--- config.mk ---
export PLATFORM = ihp-sg13g2
export DESIGN_NAME = lc3_controller
export DESIGN_NICKNAME = d
export VERILOG_FILES = /design/src/rtl/lc3_pkg.sv /design/src/rtl/lc3_mem_wait.sv /design/src/rtl/lc3_controller.sv
export SDC_FILE = /design/constraint.sdc
export NUM_CORES = 1
export LEC_CHECK = 0
export BUFFER_PORTS_ARGS = -buffer_cell sg13g2_buf_2
export CORE_MARGIN = 22
export CORE_UTILIZATION = 35
export CTS_CLUSTER_DIAMETER = 150
export DETAILED_ROUTE_END_ITERATION = 7
export HOLD_SLACK_MARGIN = 0.03
export PLACE_DENSITY = 0.71
export SYNTH_ARGS = -nofsm -noshare
export SYNTH_HDL_FRONTEND = slang
export SYNTH_SLANG_ARGS = --single-unit
--- constraint.sdc ---
create_clock -name clk -period 1.8 [get_ports clk]
set_clock_uncertainty 0.05 [all_clocks]
set_input_delay 0.27 -clock clk [delete_from_list [all_inputs] [get_ports clk]]
set_output_delay 0.27 -clock clk [all_outputs]
set_load 0.01 [all_outputs]
--- src/rtl/lc3_pkg.sv ---
// Shared encodings for the LC-3 control unit: FSM states, opcodes and the
// encoded control-field values driven onto the datapath.
package lc3_pkg;

  typedef enum logic [3:0] {
    FETCH0,
    FETCH1,
    FETCH2,
    DECODE,
    ALU,
    BR,
    JMP,
    LEA,
    ADDR,
    MEMRD,
    LDWB,
    STDATA,
    MEMWR,
    HALT
  } state_t;

  localparam logic [3:0] OP_BR   = 4'b0000;
  localparam logic [3:0] OP_ADD  = 4'b0001;
  localparam logic [3:0] OP_LD   = 4'b0010;
  localparam logic [3:0] OP_ST   = 4'b0011;
  localparam logic [3:0] OP_AND  = 4'b0101;
  localparam logic [3:0] OP_LDR  = 4'b0110;
  localparam logic [3:0] OP_STR  = 4'b0111;
  localparam logic [3:0] OP_NOT  = 4'b1001;
  localparam logic [3:0] OP_JMP  = 4'b1100;
  localparam logic [3:0] OP_LEA  = 4'b1110;
  localparam logic [3:0] OP_TRAP = 4'b1111;

  typedef enum logic [1:0] {
    ALU_PASS = 2'b00,
    ALU_ADD  = 2'b01,
    ALU_AND  = 2'b10,
    ALU_NOT  = 2'b11
  } alu_op_t;

  typedef enum logic [1:0] {
    PC_INC   = 2'b00,
    PC_ADDER = 2'b01,
    PC_BUS   = 2'b10
  } sel_pc_t;

  typedef enum logic [1:0] {
    EAB2_ZERO  = 2'b00,
    EAB2_OFF6  = 2'b01,
    EAB2_OFF9  = 2'b10,
    EAB2_OFF11 = 2'b11
  } sel_eab2_t;

  typedef enum logic [1:0] {
    HC_RUN     = 2'b00,
    HC_TRAP    = 2'b01,
    HC_ILLEGAL = 2'b10,
    HC_TIMEOUT = 2'b11
  } halt_t;

  // Bit positions inside en_bus {enaMARM,enaPC,enaALU,enaMDR} and ld {ldPC,ldIR,ldMAR,ldMDR}
  localparam int unsigned EN_MARM = 3;
  localparam int unsigned EN_PC   = 2;
  localparam int unsigned EN_ALU  = 1;
  localparam int unsigned EN_MDR  = 0;
  localparam int unsigned LD_PC   = 3;
  localparam int unsigned LD_IR   = 2;
  localparam int unsigned LD_MAR  = 1;
  localparam int unsigned LD_MDR  = 0;

  function automatic logic is_load(input logic [3:0] op);
    return (op == OP_LD) || (op == OP_LDR);
  endfunction

  function automatic logic uses_base_reg(input logic [3:0] op);
    return (op == OP_LDR) || (op == OP_STR);
  endfunction

  function automatic alu_op_t alu_op_of(input logic [3:0] op);
    alu_op_t r;
    case (op)
      OP_ADD:  r = ALU_ADD;
      OP_AND:  r = ALU_AND;
      OP_NOT:  r = ALU_NOT;
      default: r = ALU_PASS;
    endcase
    return r;
  endfunction

endpackage

--- src/rtl/lc3_mem_wait.sv ---
// Memory wait-cycle counter: counts unanswered cycles of one access and
// flags a timeout once MEM_WAIT_MAX wait cycles have elapsed without ready.
module lc3_mem_wait
  import lc3_pkg::*;
#(
  parameter int unsigned MEM_WAIT_MAX = 15
) (
  input  logic clk,
  input  logic rst,
  input  logic active,
  input  logic mem_ready,
  output logic timeout
);

  localparam int unsigned CW = (MEM_WAIT_MAX < 1) ? 1 : $clog2(MEM_WAIT_MAX + 1);
  localparam logic [CW-1:0] LIMIT = CW'(MEM_WAIT_MAX);

  logic [CW-1:0] count;

  // Held at zero outside access states; no access state follows another
  // directly, so this is equivalent to clearing on entry.
  always_ff @(posedge clk or posedge rst) begin
    if (rst) begin
      count <= '0;
    end else if (!active || mem_ready) begin
      count <= '0;
    end else if (count != LIMIT) begin
      count <= count + CW'(1);
    end
  end

  assign timeout = active && !mem_ready && (count == LIMIT);

endmodule

--- src/rtl/lc3_controller.sv ---
// LC-3 multicycle control unit: fetch/decode/execute FSM driving the
// datapath control fields, with memory-wait timeout and halt status.
module lc3_controller
  import lc3_pkg::*;
#(
  parameter int unsigned MEM_WAIT_MAX = 15
) (
  input  logic        clk,
  input  logic        rst,
  input  logic [15:0] IR,
  input  logic [2:0]  nzp,
  input  logic        mem_ready,
  output logic [1:0]  aluControl,
  output logic [2:0]  SR1,
  output logic [2:0]  SR2,
  output logic [2:0]  DR,
  output logic        logicWE,
  output logic        flagWE,
  output logic [1:0]  selPC,
  output logic        selMAR,
  output logic        selEAB1,
  output logic        selMDR,
  output logic [1:0]  selEAB2,
  output logic [3:0]  en_bus,
  output logic [3:0]  ld,
  output logic        mem_en,
  output logic        mem_we,
  output logic [1:0]  halt_code
);

  state_t     state;
  halt_t      halt_q;
  logic [3:0] opcode;
  logic       br_taken;
  logic       in_access;
  logic       timeout;
  logic       unused_ir;

  assign opcode    = IR[15:12];
  assign br_taken  = |(IR[11:9] & nzp);
  assign in_access = (state == FETCH1) || (state == MEMRD) || (state == MEMWR);
  assign unused_ir = ^IR[5:3];
  assign halt_code = halt_q;

  lc3_mem_wait #(
    .MEM_WAIT_MAX(MEM_WAIT_MAX)
  ) u_mem_wait (
    .clk      (clk),
    .rst      (rst),
    .active   (in_access),
    .mem_ready(mem_ready),
    .timeout  (timeout)
  );

  always_ff @(posedge clk or posedge rst) begin
    if (rst) begin
      state  <= FETCH0;
      halt_q <= HC_RUN;
    end else begin
      case (state)
        FETCH0: state <= FETCH1;
        FETCH1: begin
          if (mem_ready) begin
            state <= FETCH2;
          end else if (timeout) begin
            state  <= HALT;
            halt_q <= HC_TIMEOUT;
          end
        end
        FETCH2: state <= DECODE;
        DECODE: begin
          case (opcode)
            OP_ADD, OP_AND, OP_NOT:      state <= ALU;
            OP_BR:                       state <= BR;
            OP_JMP:                      state <= JMP;
            OP_LEA:                      state <= LEA;
            OP_LD, OP_ST, OP_LDR, OP_STR: state <= ADDR;
            OP_TRAP: begin
              state  <= HALT;
              halt_q <= HC_TRAP;
            end
            default: begin
              state  <= HALT;
              halt_q <= HC_ILLEGAL;
            end
          endcase
        end
        ADDR:   state <= is_load(opcode) ? MEMRD : STDATA;
        MEMRD: begin
          if (mem_ready) begin
            state <= LDWB;
          end else if (timeout) begin
            state  <= HALT;
            halt_q <= HC_TIMEOUT;
          end
        end
        STDATA: state <= MEMWR;
        MEMWR: begin
          if (mem_ready) begin
            state <= FETCH0;
          end else if (timeout) begin
            state  <= HALT;
            halt_q <= HC_TIMEOUT;
          end
        end
        ALU, BR, JMP, LEA, LDWB: state <= FETCH0;
        HALT:    state <= HALT;
        default: state <= FETCH0;
      endcase
    end
  end

  // Controls are decoded from state; reset forces them low without waiting for
  // a clock so an in-flight memory request is withdrawn immediately.
  always_comb begin
    aluControl = ALU_PASS;
    SR1        = '0;
    SR2        = '0;
    DR         = '0;
    logicWE    = 1'b0;
    flagWE     = 1'b0;
    selPC      = PC_INC;
    selMAR     = 1'b0;
    selEAB1    = 1'b0;
    selMDR     = 1'b0;
    selEAB2    = EAB2_ZERO;
    en_bus     = '0;
    ld         = '0;
    mem_en     = 1'b0;
    mem_we     = 1'b0;
    if (!rst) begin
      case (state)
        FETCH0: begin
          en_bus[EN_PC] = 1'b1;
          ld[LD_MAR]    = 1'b1;
          ld[LD_PC]     = 1'b1;
          selPC         = PC_INC;
        end
        FETCH1, MEMRD: begin
          mem_en     = 1'b1;
          selMDR     = 1'b1;
          ld[LD_MDR] = mem_ready;
        end
        FETCH2: begin
          en_bus[EN_MDR] = 1'b1;
          ld[LD_IR]      = 1'b1;
        end
        ALU: begin
          DR             = IR[11:9];
          SR1            = IR[8:6];
          SR2            = IR[2:0];
          en_bus[EN_ALU] = 1'b1;
          logicWE        = 1'b1;
          flagWE         = 1'b1;
          aluControl     = alu_op_of(opcode);
        end
        BR: begin
          if (br_taken) begin
            ld[LD_PC] = 1'b1;
            selPC     = PC_ADDER;
            selEAB1   = 1'b0;
            selEAB2   = EAB2_OFF9;
          end
        end
        JMP: begin
          SR1       = IR[8:6];
          selEAB1   = 1'b1;
          selEAB2   = EAB2_ZERO;
          selPC     = PC_ADDER;
          ld[LD_PC] = 1'b1;
        end
        LEA: begin
          en_bus[EN_MARM] = 1'b1;
          selMAR          = 1'b0;
          selEAB1         = 1'b0;
          selEAB2         = EAB2_OFF9;
          DR              = IR[11:9];
          logicWE         = 1'b1;
          flagWE          = 1'b1;
        end
        ADDR: begin
          en_bus[EN_MARM] = 1'b1;
          selMAR          = 1'b0;
          ld[LD_MAR]      = 1'b1;
          if (uses_base_reg(opcode)) begin
            selEAB1 = 1'b1;
            SR1     = IR[8:6];
            selEAB2 = EAB2_OFF6;
          end else begin
            selEAB1 = 1'b0;
            selEAB2 = EAB2_OFF9;
          end
        end
        LDWB: begin
          en_bus[EN_MDR] = 1'b1;
          DR             = IR[11:9];
          logicWE        = 1'b1;
          flagWE         = 1'b1;
        end
        STDATA: begin
          SR1            = IR[11:9];
          aluControl     = ALU_PASS;
          en_bus[EN_ALU] = 1'b1;
          ld[LD_MDR]     = 1'b1;
          selMDR         = 1'b0;
        end
        MEMWR: begin
          mem_en = 1'b1;
          mem_we = 1'b1;
        end
        default: ;
      endcase
    end
  end

endmodule

==> results of run 1 <==
==> layer usage <==
layer / track usage / vias up
Metal5: 0 / -
Metal1: - / 659
Metal4: 0 / 0
Metal3: 0.0736 / 6
Metal2: 0.116 / 497
==> Yosys cell counts (all sizes together) <==
master / instances / area share
a21o: 6 / 0.038
a21oi: 19 / 0.092
a221oi: 1 / 0.0073
a22oi: 5 / 0.027
and2: 16 / 0.073
and4: 1 / 0.0082
buf: 13 / 0.092
dfrbpq: 10 / 0.24
inv: 7 / 0.020
mux2: 1 / 0.0091
nand2: 8 / 0.029
nand2b: 10 / 0.048
nand3: 8 / 0.036
nand3b: 5 / 0.032
nor2: 18 / 0.071
nor2b: 8 / 0.040
nor3: 8 / 0.036
nor4: 1 / 0.0054
o21ai: 11 / 0.050
or2: 1 / 0.0045
or3: 2 / 0.013
or4: 1 / 0.0073
tielo: 1 / 0.0036
xnor2: 2 / 0.015
==> cell families after synthesis <==
family / count (synthesis) / share of synthesized area
buf+inv: 20 / 0.112
compound gates: 42 / 0.214
flops: 10 / 0.245
xor+xnor: 2 / 0.0145
other cells: 1 / 0.00363
mux: 1 / 0.00907
simple gates: 87 / 0.403
==> worst paths after layout <==
kind,start,end,slack [ns],cells past startpoint
worst min register to register,u_mem_wait.count[0]$_DFFE_PP0P_,u_mem_wait.count[0]$_DFFE_PP0P_,0.25,1
min in group asynchronous,rst,state[3]$_DFF_PP0_,0.46,2
worst max-delay path,state[0]$_DFF_PP0_,aluControl[1],0.30,6
max in group asynchronous,rst,u_mem_wait.count[2]$_DFFE_PP0P_,1.03,3
worst min-delay path,u_mem_wait.count[0]$_DFFE_PP0P_,u_mem_wait.count[0]$_DFFE_PP0P_,0.25,1
worst max register to register,state[2]$_DFF_PP0_,state[3]$_DFF_PP0_,0.63,5
==> sequential cells by signal (all words and copies together), names as in the netlist <==
name              count
state                 4
halt_code             2
u_mem_wait.count      4
==> worst max-delay path: cells and delay by family (launching register included) <==
family                 cells  cell delay, ns
and+or+nand+nor            4            0.52
DFF                        1            0.25
buffers and inverters      2            0.25
==> through the flow <==
stage,cells,instance area (um^2),util,hold WS (ns)
2_1_floorplan,164,2010,-,0.222
5_1_grt,213,2390,0.441,0.279
4_1_cts,213,2390,0.441,0.258
3_5_place_dp,210,2340,0.433,0.247
6_report,213,2390,0.441,0.252
3_3_place_gp,210,2340,0.433,0.244
==> power by group through the flow <==
stage	clock network (mW)	logic [mW]	registers, mW
4_1_cts	0.108	0.626	0.452
6_report	0.106	0.622	0.452
5_1_grt	0.119	0.691	0.462
3_5_place_dp	0	0.624	0.455
2_1_floorplan	0	0.504	0.429
3_3_place_gp	0	0.620	0.455
==> area by class of cell <==
type	instances	area [um^2]	area share
Timing Repair Buffer	59	517	0.217
Clock buffer	3	43.5	0.0183
Inverter	7	39.9	0.0167
Multi-Input combinational cell	132	1280	0.537
Tie cell	2	14.5	0.00608
Sequential cell	10	490	0.205
==> impl_metrics.csv, run 1 <==
group,metric,value,unit
yosys,synth.ff_latch_count,10,
route,drtPass1Iterations,4,
placement,io_buffers,48,
yosys,yosysUniqueCellTypes,33,
global_route,antenna_found_initial,0,
placement,dp_slack,0.428,ns
sta,setup_ws,0.302,ns
status,outcome,"completed",
die,core,0.00541,mm^2
final_layout,fillCellCount,372,
sta,rsz0062_at_grt,"no",
run,drv_cap,0,
sta,hold_viol,0,
global_route,grt_start_max_net_pins,9,
pwr,p_leak,195,nW
clock_tree,hold_buffers,0,
die,num_rows,19,
sta,tightest_slew,0.208,ns
die,ios,54,
die,dieArea,0.0143,mm^2
sta,timing.max_slew.rel_slack,0.917,
setup_path,critPathCaptureType,"primary output",
pwr,power_density,494,mW/mm^2
setup_path,cpPeakStageDelay,0.25,ns
pwr,power.switching,0.450,mW
global_route,grt_pass1_vias,1194,
setup_path,crit_arrival,1.18,ns
final_layout,drive_gt1_frac,0.291,
route,wl_metal2,2800,um
die,die_w,120,um
yosys,synth_seq_area_share,0.245,
sta,finalSetupViolations,0,
setup_path,crit_path_frequent_cell,"buf_2",
setup_path,required,1.48,ns
route,wl_metal4,13,um
route,drc,0,
route,drtIter0Drc,31,
pwr,clkPwrFrac,0.090,
clock_tree,clockBufferDepth,2,
route,ant_nets,0,
pwr,p_seq_frac,0.383,
yosys,syn_area,0.00200,mm^2
yosys,yosysWarnings,1,
global_route,grt_pass1_wl,7420,um
route,routedWlPerCell,22.8,um
sta,finalCriticalPeriod,1.50,ns
setup_path,slowest_stage,"dfrbpq_1",
pwr,p_int,0.729,mW
setup_path,critPathMaxFanout,8,
clock_tree,cts_num_sinks,10,
pwr,p_comb_frac,0.527,
die,die_y,120,um
sta,finalMaxSlewViolations,0,
die,tap_cells,0,
clock_tree,tritoncts,"done",
clock_tree,path_clk_slew,0.04,ns
worst_hold_path,hp-class,"reg -> reg",
clock_tree,cts_setup_buffers,0,
pwr,netSwitchingFraction,0.382,
sta,finalSetupTns,0,ns
route,metal3_length,2050,um
clock_tree,post_cts_resized,0,
clock_tree,clock_latency,0.17,ns
clock_tree,numCtsBuffers,3,
clock_tree,cts_htree_levels,1,
final_layout,nNetsFinal,237,
final_layout,area_delta_synth_final,19.2,%
route,highest_layer,"Metal4",
final_layout,final_common_cell,"buf_2",
global_route,track_usage,0.0461,
global_route,grt_overflow,0,
final_layout,num_antenna_cells,0,
route,via_per_inst,5.46,
pwr,ir_drop,3.05,mV
sta,max_clock_freq,668,MHz
die,initial_utilization,0.370,
yosys,syn-mean-instance-area,12.3,um^2
route,vias,1162,
pwr,p_total,1.18,mW
route,routed_wl,4860,um
setup_path,start_kind,"register",
final_layout,layout_common_cells,"buf_2 (49), a21oi_1 (17), and2_1 (16)",
setup_path,cp_cell_sequence,"buf_2 -> or3_1 -> nor2_2 -> nand3_1 -> nor2_1 -> buf_2",
sta,drv_fanout,0,
placement,place.gp.congestion,0.555,
setup_path,critPathKind,"reg -> out",
yosys,synthCells,163,
placement,dp_hpwl,4090,um
sta,fin_crit_sh,0.832,
clock_tree,root_buffer,"buf_4",
No activity file was read; power rests on OpenSTA's default activity.
==> inputs of run 2 (changes only) <==
==> constraint.sdc (replaced) <==
create_clock -name clk -period 1.6 [get_ports clk]
set_clock_uncertainty 0.05 [all_clocks]
set_input_delay 0.24 -clock clk [delete_from_list [all_inputs] [get_ports clk]]
set_output_delay 0.24 -clock clk [all_outputs]
set_load 0.01 [all_outputs]
==> impl_metrics.csv, run 2 (synthesis results as in run 1) <==
group,metric,value,unit
sta,finalMaxSlewViolations,0,
die,core,0.00541,mm^2
setup_path,cp_cell_sequence,"buf_2 -> or3_1 -> nor2_2 -> nand3_1 -> nor2_1 -> buf_2",
route,routed_wl,4850,um
sta,rsz0062_at_grt,"no",
setup_path,r2r_start,"state[2]$_DFF_PP0_",
route,vias,1198,
final_layout,nNetsFinal,239,
clock_tree,numCtsBuffers,3,
status,outcome,"completed",
setup_path,r2r_end,"u_mem_wait.count[0]$_DFFE_PP0P_",
route,via_per_inst,5.57,
clock_tree,root_buffer,"buf_4",
route,ant_nets,0,
clock_tree,hold_buffers,0,
sta,hold_viol,0,
sta,setup_ws,0.172,ns
placement,dp_hpwl,4090,um
placement,io_buffers,48,
final_layout,layout_common_cells,"buf_2 (49), a21oi_1 (17), and2_1 (16)",
clock_tree,clock_latency,0.17,ns
global_route,track_usage,0.0463,
placement,place_inst,212,
die,num_rows,19,
final_layout,final_cells,215,
global_route,grt_overflow,0,
setup_path,critPathMaxFanout,7,
sta,finalSetupViolations,0,
sta,timing.max_slew.rel_slack,0.918,
clock_tree,post_cts_resized,0,
setup_path,start_kind,"register",
die,die_w,120,um
route,drc,0,
sta,hold_ws,0.254,ns
route,drtPass1Iterations,4,
die,die_y,120,um
setup_path,worstRegToRegCells,6,
run,drv_cap,0,
global_route,grt_pass1_wl,7400,um
pwr,p_leak,197,nW
clock_tree,cts_num_sinks,10,
clock_tree,tritoncts,"done",
sta,finalSetupTns,0,ns
clock_tree,cts_htree_levels,1,
final_layout,num_antenna_cells,0,
placement,dp_slack,0.299,ns
pwr,ir_drop,6.36,mV
final_layout,drive_gt1_frac,0.288,
die,ios,54,
setup_path,critPathCaptureType,"primary output",
setup_path,cpPeakStageDelay,0.24,ns
global_route,antenna_found_initial,0,
setup_path,crit_path_frequent_cell,"buf_2",
global_route,grt_pass1_vias,1238,
clock_tree,clockBufferDepth,2,
sta,tightest_slew,0.205,ns
die,dieArea,0.0143,mm^2
sta,max_clock_freq,700,MHz
worst_hold_path,hp-class,"reg -> reg",
route,drtIter0Drc,52,
die,tap_cells,0,
worst_hold_path,worstHoldStart,"u_mem_wait.count[0]$_DFFE_PP0P_",
route,routedWlPerCell,22.6,um
pwr,power_density,558,mW/mm^2
worst_hold_path,min_to,"u_mem_wait.count[0]$_DFFE_PP0P_",
sta,drv_fanout,0,
sta,finalCriticalPeriod,1.43,ns
clock_tree,path_clk_slew,0.04,ns
setup_path,critPathKind,"reg -> out",
clock_tree,cts_setup_buffers,0,
setup_path,slowest_stage,"dfrbpq_1",
setup_path,crit_arrival,1.14,ns
placement,place.gp.congestion,0.553,
final_layout,final_common_cell,"buf_2",
setup_path,reg2reg_slack,0.38,ns
die,initial_utilization,0.370,
final_layout,area_delta_synth_final,19.9,%
sta,fin_crit_sh,0.893,
setup_path,required,1.31,ns
global_route,grt_start_max_net_pins,9,
worst_hold_path,hold_depth,1,
final_layout,fillCellCount,361,
run 2: worst max path at each step:
stage	start	to	slack, ns	cells past startpoint
detailed placement	IR[13]	SR1[2]	0.30	6
floorplan	rst	ld[1]	0.50	4
global placement	IR[13]	SR1[2]	0.31	6
finish	state[1]$_DFF_PP0_	aluControl[0]	0.17	6
CTS	state[1]$_DFF_PP0_	aluControl[0]	0.16	6
global route	state[1]$_DFF_PP0_	aluControl[1]	0.08	6
run 2: layer usage:
metal   share of wire  wire length [um]  track usage
Metal5              0                 0            0
Metal4         0.0047                23            0
Metal3           0.43              2110       0.0786
Metal2           0.56              2720        0.111
run 2: power by group:
group	switching (mW)	internal [mW]	total, mW
sequential	0.0571	0.448	0.505
combinational	0.405	0.310	0.715
clock	0.0513	0.0687	0.120
run 2: metrics by stage:
| stage | utilization | total power, mW | instance area, um^2 |
|---|---|---|---|
| finish | 0.444 | 1.34 | 2400 |
| global route | 0.444 | 1.44 | 2400 |
| CTS | 0.444 | 1.35 | 2400 |
| detailed placement | 0.435 | 1.22 | 2360 |
| global placement | 0.435 | 1.22 | 2360 |
| floorplan | - | 1.05 | 2010 |
run 2: final cells by class:
| type | count | area [um^2] | area share |
|---|---|---|---|
| Multi-Input combinational cell | 132 | 1280 | 0.534 |
| Sequential cell | 10 | 490 | 0.204 |
| Inverter | 7 | 39.9 | 0.0166 |
| Tie cell | 2 | 14.5 | 0.00605 |
| Clock buffer | 3 | 43.5 | 0.0181 |
| Timing Repair Buffer | 61 | 532 | 0.221 |
run 2: worst max-delay path, delay by kind of cell, from the launching register on:
kind	cells	cell delay, ns
AND/OR/NAND/NOR	4	0.50
buffers and inverters	2	0.24
flip-flops	1	0.24
==> inputs of run 3 (changes only) <==
--- a/config.mk
+++ b/config.mk
@@ -10,8 +10,10 @@
 export CORE_UTILIZATION = 35
 export CTS_CLUSTER_DIAMETER = 150
 export DETAILED_ROUTE_END_ITERATION = 7
+export GPL_TIMING_DRIVEN = 0
 export HOLD_SLACK_MARGIN = 0.03
 export PLACE_DENSITY = 0.71
 export SYNTH_ARGS = -nofsm -noshare
 export SYNTH_HDL_FRONTEND = slang
+export SYNTH_HIERARCHICAL = 1
 export SYNTH_SLANG_ARGS = --single-unit
==> impl_metrics.csv, run 3 <==
group,metric,value,unit
status,outcome,"completed",
placement,io_buffers,48,
run,drv_cap,0,
clock_tree,clockBufferDepth,2,
final_layout,multi_input_area,0.00128,mm^2
final_layout,regArea,492,um^2
final_layout,fillCellCount,337,
yosys,yosysMostFrequentCell,"a21oi_1",
global_route,grt_pass1_vias,1259,
global_route,antenna_found_initial,0,
yosys,yosysTopAreaCellShare,0.251,
die,initial_utilization,0.365,
final_layout,final_cells,222,
sta,finalSetupTns,0,ns
setup_path,critPathCaptureType,"primary output",
yosys,synth_top_area_cell,"dfrbpq_1",
die,num_rows,19,
pwr,p_total,1.42,mW
clock_tree,cts_setup_buffers,0,
pwr,power_density,567,mW/mm^2
clock_tree,numCtsBuffers,3,
setup_path,critPathKind,"reg -> out",
yosys,synthCells,163,
route,routedWlPerCell,22.3,um
pwr,p_leak,190,nW
die,core,0.00534,mm^2
worst_hold_path,hold_depth,3,
clock_tree,path_clk_slew,0.04,ns
final_layout,utilization,0.469,
clock_tree,cts_htree_levels,1,
route,routed_wl,4960,um
global_route,grt_start_max_net_pins,9,
yosys,synth_seq_area_share,0.251,
final_layout,layout_common_cells,"buf_2 (53), a21oi_1 (20), nor2_1 (16)",
yosys,ys_top_cells_by_count,"a21oi_1 (20), nor2_1 (18), nor2b_1 (12)",
final_layout,drive_gt1_frac,0.324,
route,vias,1252,
yosys,ys.flop_type,"dfrbpq_1",
final_layout,final_common_cell,"buf_2",
global_route,track_usage,0.0474,
route,wl_metal2,2600,um
placement,place_inst,219,
yosys,synth.ff_latch_count,10,
worst_hold_path,hp-class,"in -> reg",
die,dieArea,0.0141,mm^2
setup_path,worstRegToRegCells,8,
sta,timing.max_slew.rel_slack,0.907,
clock_tree,clock_latency,0.17,ns
sta,fin_crit_sh,0.926,
die,tap_cells,0,
setup_path,start_kind,"register",
final_layout,area_delta_synth_final,28.4,%
clock_tree,cts_num_sinks,10,
die,ios,54,
route,ant_nets,0,
route,via_per_inst,5.64,
yosys,syn_area,0.00195,mm^2
sta,finalMaxSlewViolations,0,
clock_tree,tritoncts,"done",
clock_tree,root_buffer,"buf_4",
setup_path,critPathMaxFanout,8,
route,drc,0,
setup_path,crit_arrival,1.19,ns
yosys,synthTopCellsByArea,"dfrbpq_1 (25%), a21oi_1 (9.3%), nor2_1 (6.7%)",
pwr,ir_drop,2.11,mV
die,die_w,119,um
route,wl_metal4,123,um
sta,drv_fanout,0,
route,drtPass1Iterations,4,
global_route,grt_pass1_wl,7660,um
final_layout,num_antenna_cells,0,
sta,rsz0062_at_grt,"no",
final_layout,nNetsFinal,246,
sta,finalCriticalPeriod,1.48,ns
placement,dp_hpwl,4160,um
placement,place.gp.congestion,0.545,
yosys,yosysUniqueCellTypes,27,
sta,finalSetupViolations,0,
route,metal3_length,2240,um
sta,max_clock_freq,675,MHz
sta,tightest_slew,0.232,ns
yosys,syn-mean-instance-area,12.0,um^2
yosys,yosysWarnings,4,
setup_path,required,1.31,ns
sta,hold_viol,0,
route,drtIter0Drc,76,
global_route,grt_overflow,0,
die,die_y,119,um
[run 3: cell count changes after synthesis, sizes merged, moves of 3 or more]
cell   change
and2       -5
nor4       +4
nand2      +4
nor2b      +6
a21o       -3
[run 3: through the flow]
stage / hold WS (ns) / setup WS, ns / instance area [um^2]
after detailed placement: 0.259 / 0.116 / 2450
final: 0.264 / 0.118 / 2510
after global routing: 0.293 / 0.0173 / 2510
after global placement: 0.257 / 0.188 / 2400
after floorplan: 0.245 / 0.360 / 1960
after CTS: 0.263 / 0.0109 / 2490
[run 3: routing by layer]
layer	vias up	GRT usage	part of all wire
Metal2	549	0.119	0.52
Metal3	25	0.0762	0.45
Metal5	-	0	0
Metal1	678	-	-
Metal4	0	0	0.025
[run 3: area by class of cell]
class                           instances  area share
Buffer                                 11      0.0564
Timing Repair Buffer                   55       0.198
Sequential cell                        10       0.196
Clock buffer                            3      0.0174
Multi-Input combinational cell        134       0.512
Inverter                                7      0.0152
Tie cell                                2     0.00579
[run 3: critical path, stage by stage, from the launching register on]
cell and delay, ns:
dfrbpq_2 0.22, buf_4 0.10, buf_2 0.13, buf_4 0.12, buf_2 0.12, and2_1 0.10, o21ai_1 0.05, a21oi_1 0.08
buf_2 0.10
[run 3: cell families (layout without fill, tap and decap cells)]
family,count (synthesis),after routing,share of synthesized area
buffers and inverters,18,76,0.0920
other,1,2,0.00372
and+or+nand+nor,94,94,0.453
AOI/OAI and AO/OA,38,38,0.186
DFF,10,10,0.251
xor gates and xnor gates,2,2,0.0149
[run 3: worst paths after layout]
kind	endpoint	slack [ns]	start
worst max-delay path	selEAB2[1]	0.12	state[0]$_DFF_PP0_
worst min-delay path	state[0]$_DFF_PP0_	0.26	IR[13]
worst max register to register	halt_code[0]$_DFFE_PP0P_	0.18	state[2]$_DFF_PP0_
worst min register to register	halt_code[1]$_DFFE_PP0P_	0.27	halt_code[1]$_DFFE_PP0P_
max in group asynchronous	state[2]$_DFF_PP0_	0.77	rst
min in group asynchronous	u_mem_wait/count[3]$_DFFE_PP0P_	0.36	rst
[run 3: power breakdown]
part | switching, mW | total, mW | internal (mW)
combinational | 0.431 | 0.805 | 0.374
sequential | 0.0429 | 0.497 | 0.454
clock | 0.0511 | 0.120 | 0.0687
[run 3: repair_timing]
action / in CTS / in global routing
cloned: 0 / 0
setup endpoints to repair: 1 / 14
hold buffers: 0 / 0
resized for setup: 2 / 6
